The PDK used here is ASAP7 with modified .lib files: the timing, capacitance and power values were changed, while the .lef, .gds and wire RC files are unchanged. All results below are for the modified .lib, and differ from what the original PDK gives.

File: config.mk
export PLATFORM = asap7
export DESIGN_NAME = ultrasonic_scan_ctrl
export DESIGN_NICKNAME = d
export VERILOG_FILES = /design/src/rtl/ultrasonic_pkg.sv /design/src/rtl/us_tick_gen.sv /design/src/rtl/ultrasonic_scan_ctrl.sv
export SDC_FILE = /design/constraint.sdc
export NUM_CORES = 1
export LEC_CHECK = 0
export BC_NLDM_LIB_FILES = /design/modified/asap7sc7p5t_AO_RVT_FF_nldm_211120.lib /design/modified/asap7sc7p5t_INVBUF_RVT_FF_nldm_220122.lib /design/modified/asap7sc7p5t_OA_RVT_FF_nldm_211120.lib /design/modified/asap7sc7p5t_SIMPLE_RVT_FF_nldm_211120.lib /design/modified/asap7sc7p5t_SEQ_RVT_FF_nldm_220123.lib
export BUFFER_PORTS_ARGS = -buffer_cell BUFx2_ASAP7_75t_R
export CORE_ASPECT_RATIO = 0.6
export CORE_MARGIN = 0.5
export CORE_UTILIZATION = 55
export CORNER = BC
export CTS_CLUSTER_DIAMETER = 8
export DETAILED_ROUTE_END_ITERATION = 7
export GPL_ROUTABILITY_DRIVEN = 0
export HOLD_SLACK_MARGIN = 6.0
export PLACE_DENSITY = 0.76
export RECOVER_POWER = 100
export SYNTH_ARGS = -nofsm -noshare
export SYNTH_HDL_FRONTEND = slang
export SYNTH_HIERARCHICAL = 1
export SYNTH_MINIMUM_KEEP_SIZE = 0
export SYNTH_SLANG_ARGS = --single-unit
export TNS_END_PERCENT = 20
File: constraint.sdc
# times in ps, capacitances in fF
create_clock -name clk -period 270 [get_ports clk]
set_input_delay 54 -clock clk [delete_from_list [all_inputs] [get_ports clk]]
set_output_delay 54 -clock clk [all_outputs]
set_load 10 [all_outputs]
File: src/rtl/ultrasonic_pkg.sv
// Shared types and default timing for the ultrasonic scan controller.
// Defaults assume a 27 MHz board clock and HC-SR04 class rangers.
package ultrasonic_pkg;

   typedef enum logic [2:0] {
      ST_IDLE      = 3'd0,
      ST_TRIG      = 3'd1,
      ST_WAIT_RISE = 3'd2,
      ST_WAIT_FALL = 3'd3,
      ST_GUARD     = 3'd4
   } state_t;

   localparam int DEF_NUM_SENS    = 4;
   localparam int DEF_US_DIV      = 27;
   localparam int DEF_TRIG_US     = 10;
   localparam int DEF_RISE_TO_US  = 30000;
   localparam int DEF_MAX_ECHO_US = 30000;
   localparam int DEF_GUARD_US    = 60000;
   localparam int DEF_CNT_W       = 16;

   // A single sensor still needs a 1-bit index port.
   function automatic int idx_width(input int n);
      return (n > 1) ? $clog2(n) : 1;
   endfunction

endpackage

File: src/rtl/us_tick_gen.sv
// Free-running 1 us prescaler plus the clk-domain reset for the controller:
// reset asserts asynchronously and releases two clocks after nrst rises.
module us_tick_gen
   import ultrasonic_pkg::*;
#(
   parameter int US_DIV = DEF_US_DIV
) (
   input  logic clk,
   input  logic nrst,
   output logic o_tick,
   output logic o_rst_b
);

   localparam int PW = (US_DIV > 1) ? $clog2(US_DIV) : 1;
   localparam logic [PW-1:0] PRE_LAST = PW'(US_DIV - 1);

   logic [PW-1:0] r_pre;
   logic [1:0]    r_rst_pipe;

   always_ff @(posedge clk or negedge nrst) begin
      if (!nrst) begin
         r_rst_pipe <= '0;
      end else begin
         r_rst_pipe <= {r_rst_pipe[0], 1'b1};
      end
   end

   always_ff @(posedge clk or negedge nrst) begin
      if (!nrst) begin
         r_pre <= '0;
      end else if (r_pre == PRE_LAST) begin
         r_pre <= '0;
      end else begin
         r_pre <= r_pre + 1'b1;
      end
   end

   assign o_tick  = (r_pre == PRE_LAST);
   assign o_rst_b = r_rst_pipe[1];

endmodule

File: src/rtl/ultrasonic_scan_ctrl.sv
// Round-robin scheduler sharing one trigger/echo timing engine between
// NUM_SENS ultrasonic rangers, with per-sensor result registers.
//
// state        | meaning
// ST_IDLE      | parked; starts a slot on the first tick with en high
// ST_TRIG      | trigger[cur_idx] high for TRIG_US
// ST_WAIT_RISE | waiting for echo rise, gives up after RISE_TO_US
// ST_WAIT_FALL | timing echo width in us, saturates at MAX_ECHO_US
// ST_GUARD     | crosstalk dead time, then cur_idx advances
module ultrasonic_scan_ctrl
   import ultrasonic_pkg::*;
#(
   parameter int  NUM_SENS    = DEF_NUM_SENS,
   parameter int  US_DIV      = DEF_US_DIV,
   parameter int  TRIG_US     = DEF_TRIG_US,
   parameter int  RISE_TO_US  = DEF_RISE_TO_US,
   parameter int  MAX_ECHO_US = DEF_MAX_ECHO_US,
   parameter int  GUARD_US    = DEF_GUARD_US,
   parameter int  CNT_W       = DEF_CNT_W,
   localparam int SW          = idx_width(NUM_SENS)
) (
   input  logic                clk,
   input  logic                nrst,
   input  logic                en,
   input  logic [NUM_SENS-1:0] echo,
   output logic [NUM_SENS-1:0] trigger,
   output logic [SW-1:0]       cur_idx,
   output logic                busy,
   output logic                meas_valid,
   output logic [SW-1:0]       meas_idx,
   output logic [CNT_W-1:0]    meas_data,
   output logic                meas_err,
   input  logic [SW-1:0]       rd_idx,
   output logic [CNT_W-1:0]    rd_data,
   output logic                rd_err
);

   localparam logic [CNT_W-1:0] TRIG_LAST  = CNT_W'(TRIG_US - 1);
   localparam logic [CNT_W-1:0] RISE_LAST  = CNT_W'(RISE_TO_US - 1);
   localparam logic [CNT_W-1:0] ECHO_MAX   = CNT_W'(MAX_ECHO_US);
   localparam logic [CNT_W-1:0] GUARD_LAST = CNT_W'(GUARD_US - 1);
   localparam logic [SW-1:0]    IDX_LAST   = SW'(NUM_SENS - 1);

   logic                w_tick;
   logic                w_rst_b;
   state_t              r_state;
   state_t              w_state_nxt;
   logic [CNT_W-1:0]    r_cnt;
   logic [CNT_W-1:0]    w_cnt_nxt;
   logic [SW-1:0]       r_cur_idx;
   logic [NUM_SENS-1:0] r_echo_meta;
   logic [NUM_SENS-1:0] r_echo_sync;
   logic                r_echo_prev;
   logic                w_echo_cur;
   logic                w_rise;
   logic                w_fall;
   logic                w_commit;
   logic                w_commit_err;
   logic [CNT_W-1:0]    w_commit_data;
   logic                w_advance;
   logic [NUM_SENS-1:0] w_trig;
   logic                r_meas_valid;
   logic [SW-1:0]       r_meas_idx;
   logic [CNT_W-1:0]    r_meas_data;
   logic                r_meas_err;
   logic [CNT_W-1:0]    r_res_data [NUM_SENS];
   logic [NUM_SENS-1:0] r_res_err;

   us_tick_gen #(.US_DIV(US_DIV)) u_tick_gen (
      .clk     (clk),
      .nrst    (nrst),
      .o_tick  (w_tick),
      .o_rst_b (w_rst_b)
   );

   // Edge history restarts on a new sensor so the old line cannot fake an edge.
   always_ff @(posedge clk or negedge w_rst_b) begin
      if (!w_rst_b) begin
         r_echo_meta <= '0;
         r_echo_sync <= '0;
         r_echo_prev <= 1'b0;
      end else begin
         r_echo_meta <= echo;
         r_echo_sync <= r_echo_meta;
         r_echo_prev <= w_advance ? 1'b0 : w_echo_cur;
      end
   end

   assign w_echo_cur = r_echo_sync[r_cur_idx];
   assign w_rise     = ~r_echo_prev & w_echo_cur;
   assign w_fall     = r_echo_prev & ~w_echo_cur;

   always_ff @(posedge clk or negedge w_rst_b) begin
      if (!w_rst_b) begin
         r_state   <= ST_IDLE;
         r_cnt     <= '0;
         r_cur_idx <= '0;
      end else begin
         r_state <= w_state_nxt;
         r_cnt   <= w_cnt_nxt;
         if (w_advance) begin
            r_cur_idx <= (r_cur_idx == IDX_LAST) ? '0 : r_cur_idx + 1'b1;
         end
      end
   end

   always_comb begin
      w_state_nxt   = r_state;
      w_cnt_nxt     = r_cnt;
      w_commit      = 1'b0;
      w_commit_err  = 1'b0;
      w_commit_data = '0;
      w_advance     = 1'b0;
      case (r_state)
         ST_IDLE: begin
            if (en && w_tick) begin
               w_state_nxt = ST_TRIG;
               w_cnt_nxt   = '0;
            end
         end
         ST_TRIG: begin
            if (w_tick) begin
               if (r_cnt == TRIG_LAST) begin
                  w_state_nxt = ST_WAIT_RISE;
                  w_cnt_nxt   = '0;
               end else begin
                  w_cnt_nxt = r_cnt + 1'b1;
               end
            end
         end
         ST_WAIT_RISE: begin
            if (w_rise) begin
               w_state_nxt = ST_WAIT_FALL;
               w_cnt_nxt   = '0;
            end else if (w_tick) begin
               if (r_cnt == RISE_LAST) begin
                  w_commit     = 1'b1;
                  w_commit_err = 1'b1;
                  w_state_nxt  = ST_GUARD;
                  w_cnt_nxt    = '0;
               end else begin
                  w_cnt_nxt = r_cnt + 1'b1;
               end
            end
         end
         ST_WAIT_FALL: begin
            // A fall wins over saturation in the same clock.
            if (w_fall) begin
               w_commit      = 1'b1;
               w_commit_data = r_cnt;
               w_state_nxt   = ST_GUARD;
               w_cnt_nxt     = '0;
            end else if (r_cnt == ECHO_MAX) begin
               w_commit      = 1'b1;
               w_commit_err  = 1'b1;
               w_commit_data = ECHO_MAX;
               w_state_nxt   = ST_GUARD;
               w_cnt_nxt     = '0;
            end else if (w_tick) begin
               w_cnt_nxt = r_cnt + 1'b1;
            end
         end
         ST_GUARD: begin
            if (w_tick) begin
               if (r_cnt == GUARD_LAST) begin
                  w_advance   = 1'b1;
                  w_state_nxt = ST_IDLE;
                  w_cnt_nxt   = '0;
               end else begin
                  w_cnt_nxt = r_cnt + 1'b1;
               end
            end
         end
         default: begin
            w_state_nxt = ST_IDLE;
            w_cnt_nxt   = '0;
         end
      endcase
   end

   always_ff @(posedge clk or negedge w_rst_b) begin
      if (!w_rst_b) begin
         r_meas_valid <= 1'b0;
         r_meas_idx   <= '0;
         r_meas_data  <= '0;
         r_meas_err   <= 1'b0;
      end else begin
         r_meas_valid <= w_commit;
         if (w_commit) begin
            r_meas_idx  <= r_cur_idx;
            r_meas_data <= w_commit_data;
            r_meas_err  <= w_commit_err;
         end
      end
   end

   always_ff @(posedge clk or negedge w_rst_b) begin
      if (!w_rst_b) begin
         for (int i = 0; i < NUM_SENS; i++) begin
            r_res_data[i] <= '0;
         end
         r_res_err <= '0;
      end else if (w_commit) begin
         r_res_data[r_cur_idx] <= w_commit_data;
         r_res_err[r_cur_idx]  <= w_commit_err;
      end
   end

   // Decoded straight from state so reset drops the trigger without a clock.
   always_comb begin
      w_trig = '0;
      if (r_state == ST_TRIG) begin
         w_trig[r_cur_idx] = 1'b1;
      end
   end

   assign trigger    = w_trig;
   assign cur_idx    = r_cur_idx;
   assign busy       = (r_state != ST_IDLE);
   assign meas_valid = r_meas_valid;
   assign meas_idx   = r_meas_idx;
   assign meas_data  = r_meas_data;
   assign meas_err   = r_meas_err;
   assign rd_data    = r_res_data[rd_idx];
   assign rd_err     = r_res_err[rd_idx];

endmodule

File: asap7_excerpts/config.mk
# From asap7/config.mk (excerpt)
# The design's config.mk overrides what is set with ?=.
export DONT_USE_CELLS          = *x1p*_ASAP7* *xp*_ASAP7*
export DONT_USE_CELLS          += SDF* ICG*
export IO_PLACER_H             ?= M4
export IO_PLACER_V             ?= M5
export PLACE_DENSITY ?= 0.60
export MIN_ROUTING_LAYER       ?= M2
export MIN_CLK_ROUTING_LAYER   ?= M4
export MAX_ROUTING_LAYER       ?= M7
File: asap7_excerpts/tech.lef
# From asap7/lef/asap7_tech_1x_201209.lef (excerpt)
LAYER M1
  TYPE ROUTING ;
  DIRECTION VERTICAL ;
  PITCH 0.036 ;
  WIDTH 0.018 ;
END M1
LAYER M2
  TYPE ROUTING ;
  DIRECTION HORIZONTAL ;
  WIDTH 0.018 ;
  PITCH 0.045 0.036 ;
END M2
LAYER M3
  TYPE ROUTING ;
  DIRECTION VERTICAL ;
  PITCH 0.036 ;
  WIDTH 0.018 ;
END M3
LAYER M4
  TYPE ROUTING ;
  DIRECTION HORIZONTAL ;
  PITCH 0.048 ;
  WIDTH 0.024 ;
END M4
LAYER M5
  TYPE ROUTING ;
  DIRECTION VERTICAL ;
  PITCH 0.048 ;
  WIDTH 0.024 ;
END M5
LAYER M6
  TYPE ROUTING ;
  DIRECTION HORIZONTAL ;
  PITCH 0.064 ;
  WIDTH 0.032 ;
END M6
LAYER M7
  TYPE ROUTING ;
  DIRECTION VERTICAL ;
  PITCH 0.064 ;
  WIDTH 0.032 ;
  TYPE ROUTING ;
  DIRECTION VERTICAL ;
END M7
# From asap7/lef/asap7sc7p5t_28_R_1x_220121a.lef (excerpt)
SITE asap7sc7p5t
  CLASS CORE ;
  SIZE 0.054 BY 0.270 ;
END asap7sc7p5t
File: asap7_excerpts/setRC.tcl
# From asap7/setRC.tcl (excerpt)
# kohm/um and fF/um, for estimates until the routed wires are extracted.
set_layer_rc -layer M2 -resistance 4.62311E-02 -capacitance 1.84542E-01
set_layer_rc -layer M3 -resistance 3.63251E-02 -capacitance 1.53955E-01
set_layer_rc -layer M4 -resistance 2.03083E-02 -capacitance 1.89434E-01
set_layer_rc -layer M5 -resistance 1.93005E-02 -capacitance 1.71593E-01
set_layer_rc -layer M6 -resistance 1.18619E-02 -capacitance 1.76146E-01
set_layer_rc -layer M7 -resistance 1.25311E-02 -capacitance 1.47030E-01
set_wire_rc -signal -resistance 3.23151E-02 -capacitance 1.73323E-01
set_wire_rc -clock -resistance 5.13971E-02 -capacitance 1.44549E-01
File: asap7_excerpts/modified/cells.lib
/* modified .lib: these are not the original PDK's values */
/* Excerpt of the modified library that the flow read. It holds, for a selection of cell families,
   the type with the most total area after synthesis of the first run. It also covers part of the
   worst setup path after synthesis of the first run. Delay tables are given for some arcs of that
   path, cut to the rows and columns near its slews and loads. The other tables are samples, cut to
   their first index points. Units and nominal conditions, the same in each file, are given once.
   Everything else is left out. */
/* /design/modified/asap7sc7p5t_AO_RVT_FF_nldm_211120.lib (modified) */
library (asap7sc7p5t_AO_RVT_FF_nldm_211120) {
  delay_model : table_lookup;
  capacitive_load_unit (1,ff);
  leakage_power_unit : "1pW";
  time_unit : "1ps";
  voltage_unit : "1V";
  nom_voltage : 0.77;
  lu_table_template (delay_template_7x7_x1) {
    variable_1 : input_net_transition;
    variable_2 : total_output_net_capacitance;
  }
  power_lut_template (power_template_7x7_x1) {
    variable_1 : input_transition_time;
    variable_2 : total_output_net_capacitance;
  }
  cell (AO21x1_ASAP7_75t_R) {
    area : 0.08748;
    leakage_power () {
      value : 56.5904;
    }
    pin (Y) {
      direction : output;
      function : "(A1 * A2) + (B)";
      timing () {
        related_pin : "A1";
        timing_sense : positive_unate;
        timing_type : combinational;
        cell_rise (delay_template_7x7_x1) {
          index_1 ("5, 10");
          index_2 ("0.72, 1.44");
          values ( \
            "8.12163, 9.6199", \
            "8.69992, 10.2006" \
          );
        }
      }
      internal_power () {
        related_pin : "B";
        when : "(!A1 * !A2)";
        rise_power (power_template_7x7_x1) {
          index_1 ("5, 10");
          index_2 ("0.72, 1.44");
          values ( \
            "0.0660184, 0.0691242", \
            "0.0628485, 0.0654041" \
          );
        }
      }
    }
    pin (A1) {
      direction : input;
      capacitance : 0.78121;
    }
    pin (A2) {
      direction : input;
      capacitance : 0.799058;
    }
    pin (B) {
      direction : input;
      capacitance : 0.799423;
    }
  }
}
/* /design/modified/asap7sc7p5t_INVBUF_RVT_FF_nldm_220122.lib (modified) */
library (asap7sc7p5t_INVBUF_RVT_FF_nldm_211120) {
  lu_table_template (delay_template_7x7_x1) {
    variable_1 : input_net_transition;
    variable_2 : total_output_net_capacitance;
  }
  cell (BUFx2_ASAP7_75t_R) {
    area : 0.0729;
    leakage_power () {
      value : 30.4425;
    }
    pin (Y) {
      direction : output;
      function : "A";
      timing () {
        related_pin : "A";
        timing_sense : positive_unate;
        timing_type : combinational;
        cell_rise (delay_template_7x7_x1) {
          index_1 ("10, 20, 40");
          index_2 ("5.76, 11.52");
          values ( \
            "15.797, 21.6935", \
            "17.855, 23.7507", \
            "20.7409, 26.6929" \
          );
        }
      }
    }
    pin (A) {
      direction : input;
      capacitance : 0.605894;
    }
  }
  cell (INVx1_ASAP7_75t_R) {
    area : 0.04374;
    leakage_power () {
      value : 15.9819;
    }
    pin (Y) {
      direction : output;
      function : "!A";
      timing () {
        related_pin : "A";
        timing_sense : negative_unate;
        timing_type : combinational;
        cell_fall (delay_template_7x7_x1) {
          index_1 ("10, 20");
          index_2 ("11.52, 23.04");
          values ( \
            "22.5041, 41.6278", \
            "24.7935, 43.9458" \
          );
        }
      }
    }
    pin (A) {
      direction : input;
      capacitance : 0.717902;
    }
  }
}
/* /design/modified/asap7sc7p5t_OA_RVT_FF_nldm_211120.lib (modified) */
library (asap7sc7p5t_OA_RVT_FF_nldm_211120) {
  lu_table_template (delay_template_7x7_x1) {
    variable_1 : input_net_transition;
    variable_2 : total_output_net_capacitance;
  }
  cell (OA21x2_ASAP7_75t_R) {
    area : 0.10206;
    leakage_power () {
      value : 44.9893;
    }
    pin (Y) {
      direction : output;
      function : "(A1 * B) + (A2 * B)";
      timing () {
        related_pin : "A1";
        timing_sense : positive_unate;
        timing_type : combinational;
        cell_rise (delay_template_7x7_x1) {
          index_1 ("5, 10");
          index_2 ("1.44, 2.88, 5.76");
          values ( \
            "14.2021, 16.5, 20.436", \
            "15.5291, 17.8276, 21.7606" \
          );
        }
      }
    }
    pin (A1) {
      direction : input;
      capacitance : 0.500869;
    }
    pin (A2) {
      direction : input;
      capacitance : 0.525277;
    }
    pin (B) {
      direction : input;
      capacitance : 0.51542;
    }
  }
}
/* /design/modified/asap7sc7p5t_SIMPLE_RVT_FF_nldm_211120.lib (modified) */
library (asap7sc7p5t_SIMPLE_RVT_FF_nldm_250407) {
  lu_table_template (delay_template_7x7) {
    variable_1 : input_net_transition;
    variable_2 : total_output_net_capacitance;
  }
  power_lut_template (power_template_7x7) {
    variable_1 : input_transition_time;
    variable_2 : total_output_net_capacitance;
  }
  cell (AND2x2_ASAP7_75t_R) {
    area : 0.08748;
    cell_leakage_power : 57.5754;
    leakage_power () {
      value : 57.5754;
    }
    pin (Y) {
      direction : output;
      function : "(A * B)";
      timing () {
        related_pin : "A";
        timing_sense : positive_unate;
        timing_type : combinational;
        cell_rise (delay_template_7x7) {
          index_1 ("5, 10");
          index_2 ("1.44, 2.88");
          values ( \
            "12.9006, 15.1096", \
            "13.7617, 15.9686" \
          );
        }
      }
    }
    pin (A) {
      direction : input;
      capacitance : 0.486353;
    }
    pin (B) {
      direction : input;
      capacitance : 0.496229;
    }
  }
  cell (NAND2x1_ASAP7_75t_R) {
    area : 0.08748;
    cell_leakage_power : 33.5905;
    leakage_power () {
      value : 33.5905;
    }
    pin (Y) {
      direction : output;
      function : "(!A) + (!B)";
      timing () {
        related_pin : "B";
        timing_sense : negative_unate;
        timing_type : combinational;
        cell_rise (delay_template_7x7) {
          index_1 ("40, 80, 160");
          index_2 ("5.76, 11.52");
          values ( \
            "31.5676, 46.7804", \
            "42.2865, 60.4581", \
            "57.4459, 81.4551" \
          );
        }
      }
      internal_power () {
        related_pin : "B";
        rise_power (power_template_7x7) {
          index_1 ("5, 10");
          index_2 ("0.72, 1.44");
          values ( \
            "0.243452, 0.266172", \
            "0.222043, 0.241755" \
          );
        }
      }
    }
    pin (A) {
      direction : input;
      capacitance : 1.10056;
    }
    pin (B) {
      direction : input;
      capacitance : 1.10216;
    }
  }
  cell (NOR2x1_ASAP7_75t_R) {
    area : 0.08748;
    cell_leakage_power : 22.4777;
    leakage_power () {
      value : 22.4777;
    }
    pin (Y) {
      direction : output;
      function : "(!A * !B)";
      timing () {
        related_pin : "B";
        timing_sense : negative_unate;
        timing_type : combinational;
        cell_fall (delay_template_7x7) {
          index_1 ("40, 80");
          index_2 ("5.76, 11.52");
          values ( \
            "30.2673, 44.9231", \
            "39.4124, 57.7254" \
          );
        }
      }
    }
    pin (A) {
      direction : input;
      capacitance : 0.904235;
    }
    pin (B) {
      direction : input;
      capacitance : 0.916478;
    }
  }
  cell (OR3x1_ASAP7_75t_R) {
    area : 0.08748;
    cell_leakage_power : 34.2191;
    leakage_power () {
      value : 34.2191;
    }
    pin (Y) {
      direction : output;
      function : "(A) + (B) + (C)";
      timing () {
        related_pin : "A";
        timing_sense : positive_unate;
        timing_type : combinational;
        cell_rise (delay_template_7x7) {
          index_1 ("5, 10");
          index_2 ("0.72, 1.44");
          values ( \
            "6.29088, 7.60164", \
            "7.17709, 8.4895" \
          );
        }
      }
    }
    pin (A) {
      direction : input;
      capacitance : 0.784434;
    }
    pin (B) {
      direction : input;
      capacitance : 0.735824;
    }
    pin (C) {
      direction : input;
      capacitance : 0.775522;
    }
  }
  cell (TIEHIx1_ASAP7_75t_R) {
    area : 0.04374;
    cell_leakage_power : 0.605392;
    leakage_power () {
      value : 0.605392;
    }
    pin (H) {
      direction : output;
      function : "1";
    }
  }
  cell (XNOR2x2_ASAP7_75t_R) {
    area : 0.16038;
    cell_leakage_power : 63.2897;
    leakage_power () {
      value : 63.2897;
    }
    pin (Y) {
      direction : output;
      function : "(A * B) + (!A * !B)";
      timing () {
        related_pin : "A";
        timing_sense : non_unate;
        timing_type : combinational;
        cell_rise (delay_template_7x7) {
          index_1 ("5, 10, 20");
          index_2 ("1.44, 2.88");
          values ( \
            "23.8456, 26.4531", \
            "25.1743, 27.788", \
            "27.4998, 30.1102" \
          );
        }
      }
    }
    pin (A) {
      direction : input;
      capacitance : 0.909082;
    }
    pin (B) {
      direction : input;
      capacitance : 0.852046;
    }
  }
}
/* /design/modified/asap7sc7p5t_SEQ_RVT_FF_nldm_220123.lib (modified) */
library (asap7sc7p5t_SEQ_RVT_FF_nldm_220123) {
  lu_table_template (delay_template_7x7) {
    variable_1 : input_net_transition;
    variable_2 : total_output_net_capacitance;
  }
  power_lut_template (passive_power_template_7x1) {
    variable_1 : input_transition_time;
  }
  cell (DFFASRHQNx1_ASAP7_75t_R) {
    area : 0.37908;
    leakage_power () {
      value : 87.7087;
    }
    pin (QN) {
      direction : output;
      function : "IQN";
      timing () {
        related_pin : "CLK";
        timing_sense : non_unate;
        timing_type : rising_edge;
        cell_rise (delay_template_7x7) {
          index_1 ("5, 10");
          index_2 ("2.88, 5.76, 11.52");
          values ( \
            "36.5813, 44.2269, 57.2327", \
            "37.7884, 45.4324, 58.4674" \
          );
        }
      }
    }
    pin (CLK) {
      direction : input;
      capacitance : 0.483026;
      internal_power () {
        when : "(!D * !RESETN * !SETN * !QN)";
        rise_power (passive_power_template_7x1) {
          index_1 ("5, 10");
          values ( \
            "0.317775, 0.313177" \
          );
        }
      }
    }
    pin (D) {
      direction : input;
      capacitance : 0.598492;
    }
    pin (RESETN) {
      direction : input;
      capacitance : 0.770793;
    }
    pin (SETN) {
      direction : input;
      capacitance : 1.11788;
    }
    ff (IQN,IQNN) {
      clear : "!SETN";
      clocked_on : "CLK";
      next_state : "!D";
      preset : "!RESETN";
    }
  }
}
Results with the modified .lib:
Cells and area after synthesis of the first run, for the excerpt's cell types
{"lib_cell": "DFFASRHQNx1", "n": 125, "area_um2": 47.385}
{"lib_cell": "AO21x1", "n": 83, "area_um2": 7.261}
{"lib_cell": "NAND2x1", "n": 61, "area_um2": 5.336}
{"lib_cell": "OA21x2", "n": 46, "area_um2": 4.695}
{"lib_cell": "NOR2x1", "n": 48, "area_um2": 4.199}
{"lib_cell": "INVx1", "n": 93, "area_um2": 4.068}
{"lib_cell": "BUFx2", "n": 26, "area_um2": 1.895}
{"lib_cell": "AND2x2", "n": 19, "area_um2": 1.662}
{"lib_cell": "OR3x1", "n": 17, "area_um2": 1.487}
{"lib_cell": "XNOR2x2", "n": 3, "area_um2": 0.481}
{"lib_cell": "TIEHIx1", "n": 2, "area_um2": 0.087}
{"lib_cell": "other types (27)", "n": 144, "area_um2": 16.927}
{"lib_cell": "all cells", "n": 667, "area_um2": 95.484}

Cell delays on the worst setup path before layout of the first run
Ideal clock, no wire load.
{"block": "synth_launch", "kind": "flip-flop to output port", "launch_clock_arrival_ps": 0.0}
{"lib_cell": "DFFASRHQNx1", "arc": "CLK->QN", "edges": "rise->rise", "input_transition_ps": 0.0, "fanout": 6, "load_cap_fF": 4.11, "cell_delay_ps": 38.6, "out_arrival_ps": 38.6}
{"lib_cell": "BUFx2", "arc": "A->Y", "edges": "rise->rise", "input_transition_ps": 27.2, "fanout": 10, "load_cap_fF": 7.60, "cell_delay_ps": 20.8, "out_arrival_ps": 59.4}
{"lib_cell": "INVx1", "arc": "A->Y", "edges": "rise->fall", "input_transition_ps": 19.5, "fanout": 7, "load_cap_fF": 14.14, "cell_delay_ps": 29.0, "out_arrival_ps": 88.5}
{"lib_cell": "NAND2x1", "arc": "B->Y", "edges": "fall->rise", "input_transition_ps": 50.8, "fanout": 8, "load_cap_fF": 7.41, "cell_delay_ps": 39.0, "out_arrival_ps": 127.5}
{"lib_cell": "NOR2x1", "arc": "B->Y", "edges": "rise->fall", "input_transition_ps": 53.0, "fanout": 1, "load_cap_fF": 10.00, "cell_delay_ps": 44.9, "out_arrival_ps": 172.4}
{"block": "synth_capture", "arrival_ps": 172.4, "t_required_ps": 216.0, "setup_slack_ps": 43.6}

Results with the modified .lib:
==> flow_summary.json, run 1 <==
{
  "yosys_warnings": 33,
  "core-area_um2": 169,
  "p_seq_share_pct": 32.1,
  "ant_nets": 0,
  "finalWirelength_um": 1980,
  "most-common-layout-cells": "TIEHIx1 (126), DFFASRHQNx1 (125), INVx1 (96)",
  "cts_tree": "done",
  "setup_viol": 0,
  "clk_pin_slew_worst_paths_ps": 9,
  "cellLeakagePower_uw": 0.0266,
  "syn_area_um2": 95.5,
  "hp-class": "in2async",
  "hold_viol_final": 0,
  "rsz0062_at_grt": "no",
  "fmax_mhz": 3900,
  "layout.nets": 855,
  "drt-pass1-iter-count": 4,
  "netlist_instances": 667,
  "post_cts_resized": 0,
  "dieHeight_um": 11.2,
  "grt_max_degree": 50,
  "dp_hpwl_um": 1400,
  "max_slew_margin_pct": 38.2,
  "insertion_delay_ps": 48,
  "async_flop_share_pct": 100,
  "grt_pass1_vias": 6159,
  "final-max-slew-violation-count": 0,
  "crit_arrival_ps": 202,
  "yosysSeqAreaShare_pct": 49.6,
  "cts_hold_buffers": 5,
  "r2r_setup_slack_ps": 14,
  "post-cts-setup-buffers": 0,
  "grt_pass1_wl_um": 3120,
  "area_growth_syn_to_layout_pct": 16.2,
  "reg2reg_depth": 9,
  "cp.required_ps": 216,
  "fin_crit_ps": 256,
  "finalClockSkew_ps": 4.28,
  "fin_crit_sh_pct": 94.9,
  "postLayoutCellArea_um2": 111,
  "drtIter0Drc": 223,
  "p_clk_share_pct": 42.6,
  "h-tree-depth": 4,
  "swShare_pct": 42.7,
  "clock_path_buffers": 2,
  "status": "finished, final reports clean",
  "grt_overflow": 0,
  "fillers": 838,
  "std_cell_rows": 37,
  "power_density_nw_per_um2": 13100,
  "cts-buffers-inserted": 17,
  "tns_ps": 0,
  "synth_top_area_share_pct": 49.6,
  "drive_above_1_share_pct": 24.2,
  "diodes": 0,
  "max_cap_violations": 0,
  "switchingPower_uw": 623,
  "syn_avg_cell_area_um2": 0.143,
  "ys_types": 38,
  "endpoint_kind": "output port",
  "cts_sinks": 125,
  "worstSetupPathType": "reg2out",
  "r2r_end": "r_res_data[1]",
  "viasPerCell": 7.55,
  "cp_max_fo": 10,
  "worst_pin_slew_ps": 198,
  "die_w_um": 18.0,
  "wire_per_inst_um": 2.12,
  "layout_commonest_cell": "TIEHIx1",
  "intPower_uw": 836,
  "synth_seq_cells": 125,
  "timing.rr.start": "u_tick_gen/r_pre[1]",
  "io_buffers": 52,
  "fp.dieArea_um2": 202,
  "synthTopCellsByArea": "DFFASRHQNx1 (50%), AO21x1 (7.6%), NAND2x1 (5.6%), OA21x2 (4.9%), NOR2x1 (4.4%)",
  "peakVddDrop_v": 0.00509,
  "drc_errors": 0,
  "p_comb_share_pct": 25.3,
  "synth_top_area_cell": "DFFASRHQNx1",
  "critPathLaunchType": "flop",
  "grt.total_usage_pct": 12.4,
  "initial_core_util_pct": 56.4,
  "place_area_um2": 105,
  "num_vias": 7043,
  "ys.flop_type": "DFFASRHQNx1",
  "cts_root_buffer": "BUFx4",
  "io_pins": 53
}
-- cell families after synthesis --
| kind of cell | after synthesis | share of synthesized area [%] |
|---|---|---|
| flops | 125 | 49.6 |
| xor+xnor | 3 | 0.504 |
| simple gates | 200 | 19.7 |
| buf+inv | 131 | 7.41 |
| other cells | 2 | 0.0916 |
| compound gates | 206 | 22.7 |
-- through the flow --
| step | total power, uW | util (%) | hold slack [ps] | std cells | worst slack [ps] |
|---|---|---|---|---|---|
| after floorplan | 816 | - | 23.6 | 791 | 43.6 |
| after global placement | 850 | 62.2 | 23.7 | 896 | 44.4 |
| after detailed placement | 854 | 62.2 | 24.2 | 896 | 39.4 |
| after CTS | 1470 | 65.9 | 9.96 | 933 | 11.9 |
| after global routing | 1500 | 65.5 | 9.40 | 933 | 5.31 |
| final | 1460 | 65.5 | 12.5 | 933 | 13.7 |
-- power groups by stage --
stage	registers (uW)	clock network [uW]	logic [uW]
finish	469	621	369
global route	470	646	387
CTS	468	624	381
detailed placement	475	0	379
global placement	474	0	376
floorplan	458	0	358
-- worst max-delay path, stage by stage (launching register included) --
cell,delay [ps]
DFFASRHQNx1,42
BUFx3,19
INVx1,16
NAND2x1,36
NOR2x1,17
BUFx2,22
-- sequential cells by signal, indices dropped and copies added, names as in the netlist --
register	cells
meas_err	1
meas_valid	1
r_echo_prev	1
r_res_err	4
u_tick_gen/r_pre	5
r_echo_meta	4
r_echo_sync	4
r_state	3
r_res_data	64
meas_idx	2
meas_data	16
u_tick_gen/r_rst_pipe	2
cur_idx	2
r_cnt	16
-- per-layer routing --
metal | wire (um) | vias to the layer above | global-route usage (%)
M5 | 28 | 2 | 2.43
M3 | 906 | 634 | 22.6
M6 | 0 | 0 | 0
M4 | 301 | 45 | 3.54
M7 | 0 | - | 0
M2 | 738 | 3887 | 33.0
M1 | - | 2475 | -
-- Yosys cell counts, drive strengths merged, types with 3 or more instances --
library cell  instances
DFFASRHQN           125
INV                  96
AO21                 84
NAND2                62
NOR2                 49
OA21                 46
BUF                  35
OA211                22
AND2                 21
OAI22                19
OAI21                18
OR3                  17
AND3                 11
OR2                  10
AND4                  9
AO32                  9
OR4                   7
OR5                   6
AND5                  4
AO22                  4
NAND3                 3
XNOR2                 3
-- layout make-up --
cell class              instances  area (um2)  area share (%)
well taps                      74        2.16            1.94
repair buffers                 71        5.26            4.74
clock buffers                  23        5.16            4.65
tie cells                     126        5.51            4.97
multi-input cells             409        40.6            36.5
clock inverters                 9       0.744           0.670
inverters                      96        4.20            3.78
flip-flops and latches        125        47.4            42.7
-- worst max-delay path by stage --
stage               depth (start not counted)             end  slack (ps)           startpoint
global placement                            8  r_res_data[12]          44  u_tick_gen/r_pre[1]
finish                                      5      trigger[1]          14           cur_idx[0]
floorplan                                   4      trigger[1]          44           cur_idx[0]
detailed placement                          8  r_res_data[42]          39  u_tick_gen/r_pre[1]
global route                                5      trigger[1]           5           cur_idx[0]
CTS                                         5      trigger[1]          12           cur_idx[0]
(Power assumes the default switching activity.)
==> inputs of run 2 (changes only) <==
--- a/config.mk
+++ b/config.mk
@@ -7,7 +7,7 @@
 export LEC_CHECK = 0
 export BC_NLDM_LIB_FILES = /design/modified/asap7sc7p5t_AO_RVT_FF_nldm_211120.lib /design/modified/asap7sc7p5t_INVBUF_RVT_FF_nldm_220122.lib /design/modified/asap7sc7p5t_OA_RVT_FF_nldm_211120.lib /design/modified/asap7sc7p5t_SIMPLE_RVT_FF_nldm_211120.lib /design/modified/asap7sc7p5t_SEQ_RVT_FF_nldm_220123.lib
 export BUFFER_PORTS_ARGS = -buffer_cell BUFx2_ASAP7_75t_R
-export CORE_ASPECT_RATIO = 0.6
+export CORE_ASPECT_RATIO = 0.8
 export CORE_MARGIN = 0.5
 export CORE_UTILIZATION = 55
 export CORNER = BC
Results with the modified .lib:
==> run 2 against run 1 <==
Compared with the run above:
- routed wire length decreased by 3.3%
- worst setup slack improved by 1.7 ps
- die area decreased by 0.35%
- critical endpoint is now r_res_data[1]
==> flow_summary.json, run 2 (synthesis results as in run 1) <==
{
  "crit_arrival_ps": 288,
  "cellLeakagePower_uw": 0.0263,
  "std_cell_rows": 43,
  "initial_core_util_pct": 56.0,
  "p_comb_share_pct": 26.9,
  "grt_overflow": 0,
  "fillers": 881,
  "area_growth_syn_to_layout_pct": 15.9,
  "critPathLaunchType": "flop",
  "drc_errors": 0,
  "peakVddDrop_v": 0.00652,
  "path_cells": "NOR2x1 > AND3x1 > AND2x2 > AND4x1 > NAND2x1 > AND2x2 > INVx1 > AND3x1 > AO21x1",
  "cts-buffers-inserted": 17,
  "endpoint_kind": "flop",
  "cp_max_fo": 15,
  "cp_slowest_cell": "DFFASRHQNx1",
  "post-cts-setup-buffers": 0,
  "io_pins": 53,
  "drt-pass1-iter-count": 4,
  "m4_length_um": 228,
  "cts_tree": "done",
  "postLayoutCellArea_um2": 111,
  "finalClockSkew_ps": 4.03,
  "drtIter0Drc": 215,
  "largest_reg_flops": 64,
  "hp-class": "in2async",
  "final_core_util_pct": 64.9,
  "io_buffers": 52,
  "drive_above_1_share_pct": 24.0,
  "fin_crit_ps": 255,
  "grt_pass1_wl_um": 3100,
  "num_vias": 6768,
  "setup_viol": 0,
  "top_register": "r_res_data",
  "m2_length_um": 680,
  "slowest_delay_ps": 47,
  "cts_sinks": 125,
  "grt.total_usage_pct": 12.1,
  "rsz0062_at_grt": "no",
  "worstSetupPathType": "reg2reg",
  "place_area_um2": 106,
  "tns_ps": 0,
  "most-common-layout-cells": "TIEHIx1 (126), DFFASRHQNx1 (125), INVx1 (96)",
  "r2r_setup_slack_ps": 15,
  "cts_root_buffer": "BUFx4",
  "finalWirelength_um": 1910,
  "h-tree-depth": 4,
  "worst_pin_slew_ps": 188,
  "hold_viol_final": 0,
  "status": "finished, final reports clean",
  "p_clk_share_pct": 39.5,
  "fmax_mhz": 3930,
  "max_cap_violations": 0,
  "wl_m3_um": 973,
  "wire_per_inst_um": 2.03,
  "die_w_um": 15.7,
  "switchingPower_uw": 588,
  "insertion_delay_ps": 47,
  "dieHeight_um": 12.8,
  "whs_ps": 13.0,
  "dp_hpwl_um": 1350,
  "viasPerCell": 7.18,
  "layout_commonest_cell": "TIEHIx1",
  "dp_slack_ps": 40.3,
  "layout.nets": 855,
  "grt_pass1_vias": 6187,
  "ant_nets": 0,
  "core-area_um2": 171,
  "p_seq_share_pct": 33.6,
  "fin_crit_sh_pct": 94.3,
  "intPower_uw": 808,
  "fin_ws_ps": 15.4,
  "clk_pin_slew_worst_paths_ps": 9,
  "clock_path_buffers": 2,
  "diodes": 0,
  "fp.dieArea_um2": 201,
  "cp.required_ps": 303,
  "max_slew_margin_pct": 41.1,
  "swShare_pct": 42.1,
  "final-max-slew-violation-count": 0,
  "grt_max_degree": 48,
  "power_density_nw_per_um2": 12600
}
==> run 2: changes by cell type in the layout (fill, tap and decap cells not counted) <==
| cell | before | now |
|---|---|---|
| INVx5 | 1 | 0 |
| BUFx8 | 1 | 6 |
| BUFx24 | 3 | 0 |
| BUFx3 | 6 | 7 |
| INVx4 | 4 | 0 |
| BUFx2 | 66 | 65 |
| BUFx12 | 1 | 2 |
==> run 2: timing repair <==
item	in CTS	in global routing
hold endpoints to repair	11	0
hold buffers	5	0
resized for setup	0	0
setup endpoints to repair	0	0
==> run 2: through the flow <==
stage          power [uW]  instances
3_5_place_dp          856        908
5_1_grt              1440        943
2_1_floorplan         816        791
4_1_cts              1410        943
6_report             1400        943
3_3_place_gp          849        908
==> run 2: per-layer routing <==
| layer | track usage (%) | part of all wire [%] | vias up |
|---|---|---|---|
| M6 | 0 | 0 | 0 |
| M3 | 23.7 | 51 | 503 |
| M4 | 2.76 | 12 | 41 |
| M2 | 30.4 | 36 | 3751 |
| M7 | 0 | 0 | - |
| M5 | 2.69 | 1.4 | 0 |
| M1 | - | - | 2473 |
==> run 2: final timing paths <==
check                                           end                      from  depth (start not counted)
max in group asynchronous            r_res_data[29]  u_tick_gen/r_rst_pipe[1]                          2
max                                   r_res_data[1]       u_tick_gen/r_pre[1]                          9
min reg2reg                          r_echo_sync[0]            r_echo_meta[0]                          1
min in group clk                     r_echo_meta[0]                   echo[0]                          2
min                        u_tick_gen/r_rst_pipe[0]                      nrst                          2
max reg2reg                           r_res_data[1]       u_tick_gen/r_pre[1]                          9
==> run 2: critical path: cells and delay by family (launching register included) <==
kind,cells,cell delay [ps]
AOI/OAI and AO/OA,1,8
buffers and inverters,1,28
DFF,1,47
and+or+nand+nor,7,154
==> run 2: area by class of cell <==
type                    count  area, um2  area share, %
well taps                  86       2.51           2.27
clock inverters             4      0.292          0.263
multi-input cells         409       40.6           36.6
tie cells                 126       5.51           4.98
flip-flops and latches    125       47.4           42.8
inverters                  96       4.20           3.79
clock buffers              26       4.96           4.48
repair buffers             71       5.28           4.77
==> run 2: power groups by stage <==
stage | sequential (uW) | clock [uW] | combinational (uW)
2_1_floorplan | 458 | 0 | 358
3_3_place_gp | 474 | 0 | 375
3_5_place_dp | 476 | 0 | 380
4_1_cts | 469 | 555 | 382
5_1_grt | 471 | 579 | 394
6_report | 470 | 551 | 375
==> inputs of run 3 (changes only) <==
--- a/config.mk
+++ b/config.mk
@@ -8,7 +8,7 @@
 export BC_NLDM_LIB_FILES = /design/modified/asap7sc7p5t_AO_RVT_FF_nldm_211120.lib /design/modified/asap7sc7p5t_INVBUF_RVT_FF_nldm_220122.lib /design/modified/asap7sc7p5t_OA_RVT_FF_nldm_211120.lib /design/modified/asap7sc7p5t_SIMPLE_RVT_FF_nldm_211120.lib /design/modified/asap7sc7p5t_SEQ_RVT_FF_nldm_220123.lib
 export BUFFER_PORTS_ARGS = -buffer_cell BUFx2_ASAP7_75t_R
 export CORE_ASPECT_RATIO = 0.8
-export CORE_MARGIN = 0.5
+export CORE_MARGIN = 1
 export CORE_UTILIZATION = 55
 export CORNER = BC
 export CTS_CLUSTER_DIAMETER = 8
Results with the modified .lib:
==> run 3 against run 2 <==
Compared with the run above:
- combinational power hardly changed
- global-route usage is 1.8 points lower
- cell count is 0.42% higher
- critical path type is now reg2out
- design area is 0.78% higher
- total power is 5.0% higher
- fmax is 1.2% lower
- sequential share of layout area is 0.33 points lower
- worst setup slack worse by 3.0 ps
- clock power is 13% higher
==> flow_summary.json, run 3 (synthesis results as in run 1) <==
{
  "grt_max_degree": 51,
  "dieHeight_um": 13.8,
  "wire_per_inst_um": 2.03,
  "use_m4_pct": 2.83,
  "hp-class": "in2async",
  "cts-buffers-inserted": 17,
  "std_cell_rows": 43,
  "area_growth_syn_to_layout_pct": 16.8,
  "setup_viol": 0,
  "cp_max_fo": 9,
  "fp.dieArea_um2": 231,
  "dp_hpwl_um": 1380,
  "power_density_nw_per_um2": 13100,
  "use_m3_pct": 20.2,
  "final_core_util_pct": 65.4,
  "hold_viol_final": 0,
  "reg2reg_depth": 9,
  "largest_reg_flops": 64,
  "fin_crit_ps": 258,
  "clk_pin_slew_worst_paths_ps": 9,
  "fmax_mhz": 3880,
  "finalClockSkew_ps": 3.63,
  "max_slew_margin_pct": 57.5,
  "peakVddDrop_v": 0.00800,
  "diodes": 0,
  "grt_pass1_vias": 6166,
  "tns_ps": 0,
  "grt_pass1_wl_um": 3080,
  "endpoint_kind": "output port",
  "most-common-layout-cells": "TIEHIx1 (126), DFFASRHQNx1 (125), INVx1 (96)",
  "die_w_um": 16.7,
  "post-cts-setup-buffers": 0,
  "io_pins": 53,
  "grt_overflow": 0,
  "cellLeakagePower_uw": 0.0267,
  "top_register": "r_res_data",
  "max_cap_violations": 0,
  "use_m2_pct": 24.7,
  "crit_arrival_ps": 204,
  "final-max-slew-violation-count": 0,
  "ant_nets": 0,
  "drt-pass1-iter-count": 3,
  "finalWirelength_um": 1920,
  "grt.total_usage_pct": 10.3,
  "viasPerCell": 7.08,
  "regArea_um2": 47.4,
  "post_cts_resized": 0,
  "worst_pin_slew_ps": 136,
  "drive_above_1_share_pct": 24.4,
  "busiest_layer": "M2",
  "cp.required_ps": 216,
  "multi_input_area_um2": 40.6,
  "critPathLaunchType": "flop",
  "io_buffers": 52,
  "h-tree-depth": 4,
  "num_vias": 6708,
  "worstSetupPathType": "reg2out",
  "layout.nets": 857,
  "drtIter0Drc": 172,
  "fin_ws_ps": 12.4,
  "insertion_delay_ps": 47,
  "core-area_um2": 171,
  "cts_tree": "done",
  "drc_errors": 0,
  "status": "finished, final reports clean",
  "initial_core_util_pct": 56.0,
  "cts_root_buffer": "BUFx4",
  "clock_path_buffers": 2,
  "dp_slack_ps": 40.0,
  "cts_sinks": 125,
  "layout_commonest_cell": "TIEHIx1",
  "fin_crit_sh_pct": 95.4,
  "fillers": 887,
  "rsz0062_at_grt": "no"
}
run 3: final cells by class:
| class | count | area share [%] |
|---|---|---|
| tie cells | 126 | 4.94 |
| clock inverters | 9 | 0.667 |
| multi-input cells | 409 | 36.4 |
| well taps | 86 | 2.25 |
| inverters | 96 | 3.76 |
| clock buffers | 23 | 4.68 |
| repair buffers | 73 | 4.86 |
| flip-flops and latches | 125 | 42.5 |
run 3: report_power, final:
part           leakage, uW  switching [uW]  total [uW]  internal, uW
clock              0.00204             313         624           311
combinational       0.0188             273         373          99.7
sequential         0.00589            37.3         469           432
run 3: metrics by stage:
| step | hold slack, ps | std cells | total power, uW | cell area [um2] |
|---|---|---|---|---|
| 3_5_place_dp | 24.1 | 910 | 855 | 106 |
| 4_1_cts | 12.1 | 947 | 1480 | 112 |
| 6_report | 12.4 | 947 | 1470 | 112 |
| 2_1_floorplan | 23.6 | 791 | 816 | 101 |
| 3_3_place_gp | 23.7 | 910 | 849 | 106 |
| 5_1_grt | 10.8 | 947 | 1510 | 112 |
run 3: worst max-delay path: stages, from the launching register on:
cell,delay [ps]
DFFASRHQNx1,44
BUFx3,20
INVx1,16
NAND2x1,37
NOR2x1,15
BUFx2,21
run 3: path summary, 6_finish.rpt:
kind                       slack [ps]                  end                      from
min in group clk                   15       r_echo_meta[0]                   echo[0]
max in group asynchronous         110        r_res_data[8]  u_tick_gen/r_rst_pipe[1]
max                                12           trigger[1]                cur_idx[0]
min reg2reg                        22       r_echo_sync[0]            r_echo_meta[0]
max reg2reg                        20        r_res_data[1]       u_tick_gen/r_pre[1]
min                                12  u_tick_gen/r_pre[2]                      nrst
run 3: routing by layer:
metal | routed length (um) | part of all wire, %
M7 | 0 | 0
M6 | 0 | 0
M5 | 47 | 2.4
M4 | 217 | 11
M3 | 946 | 49
M2 | 707 | 37
run 3: timing repair:
action | CTS | global route
endpoints found under the setup margin | 0 | 0
hold buffers | 5 | 0
hold endpoints to repair | 11 | 0
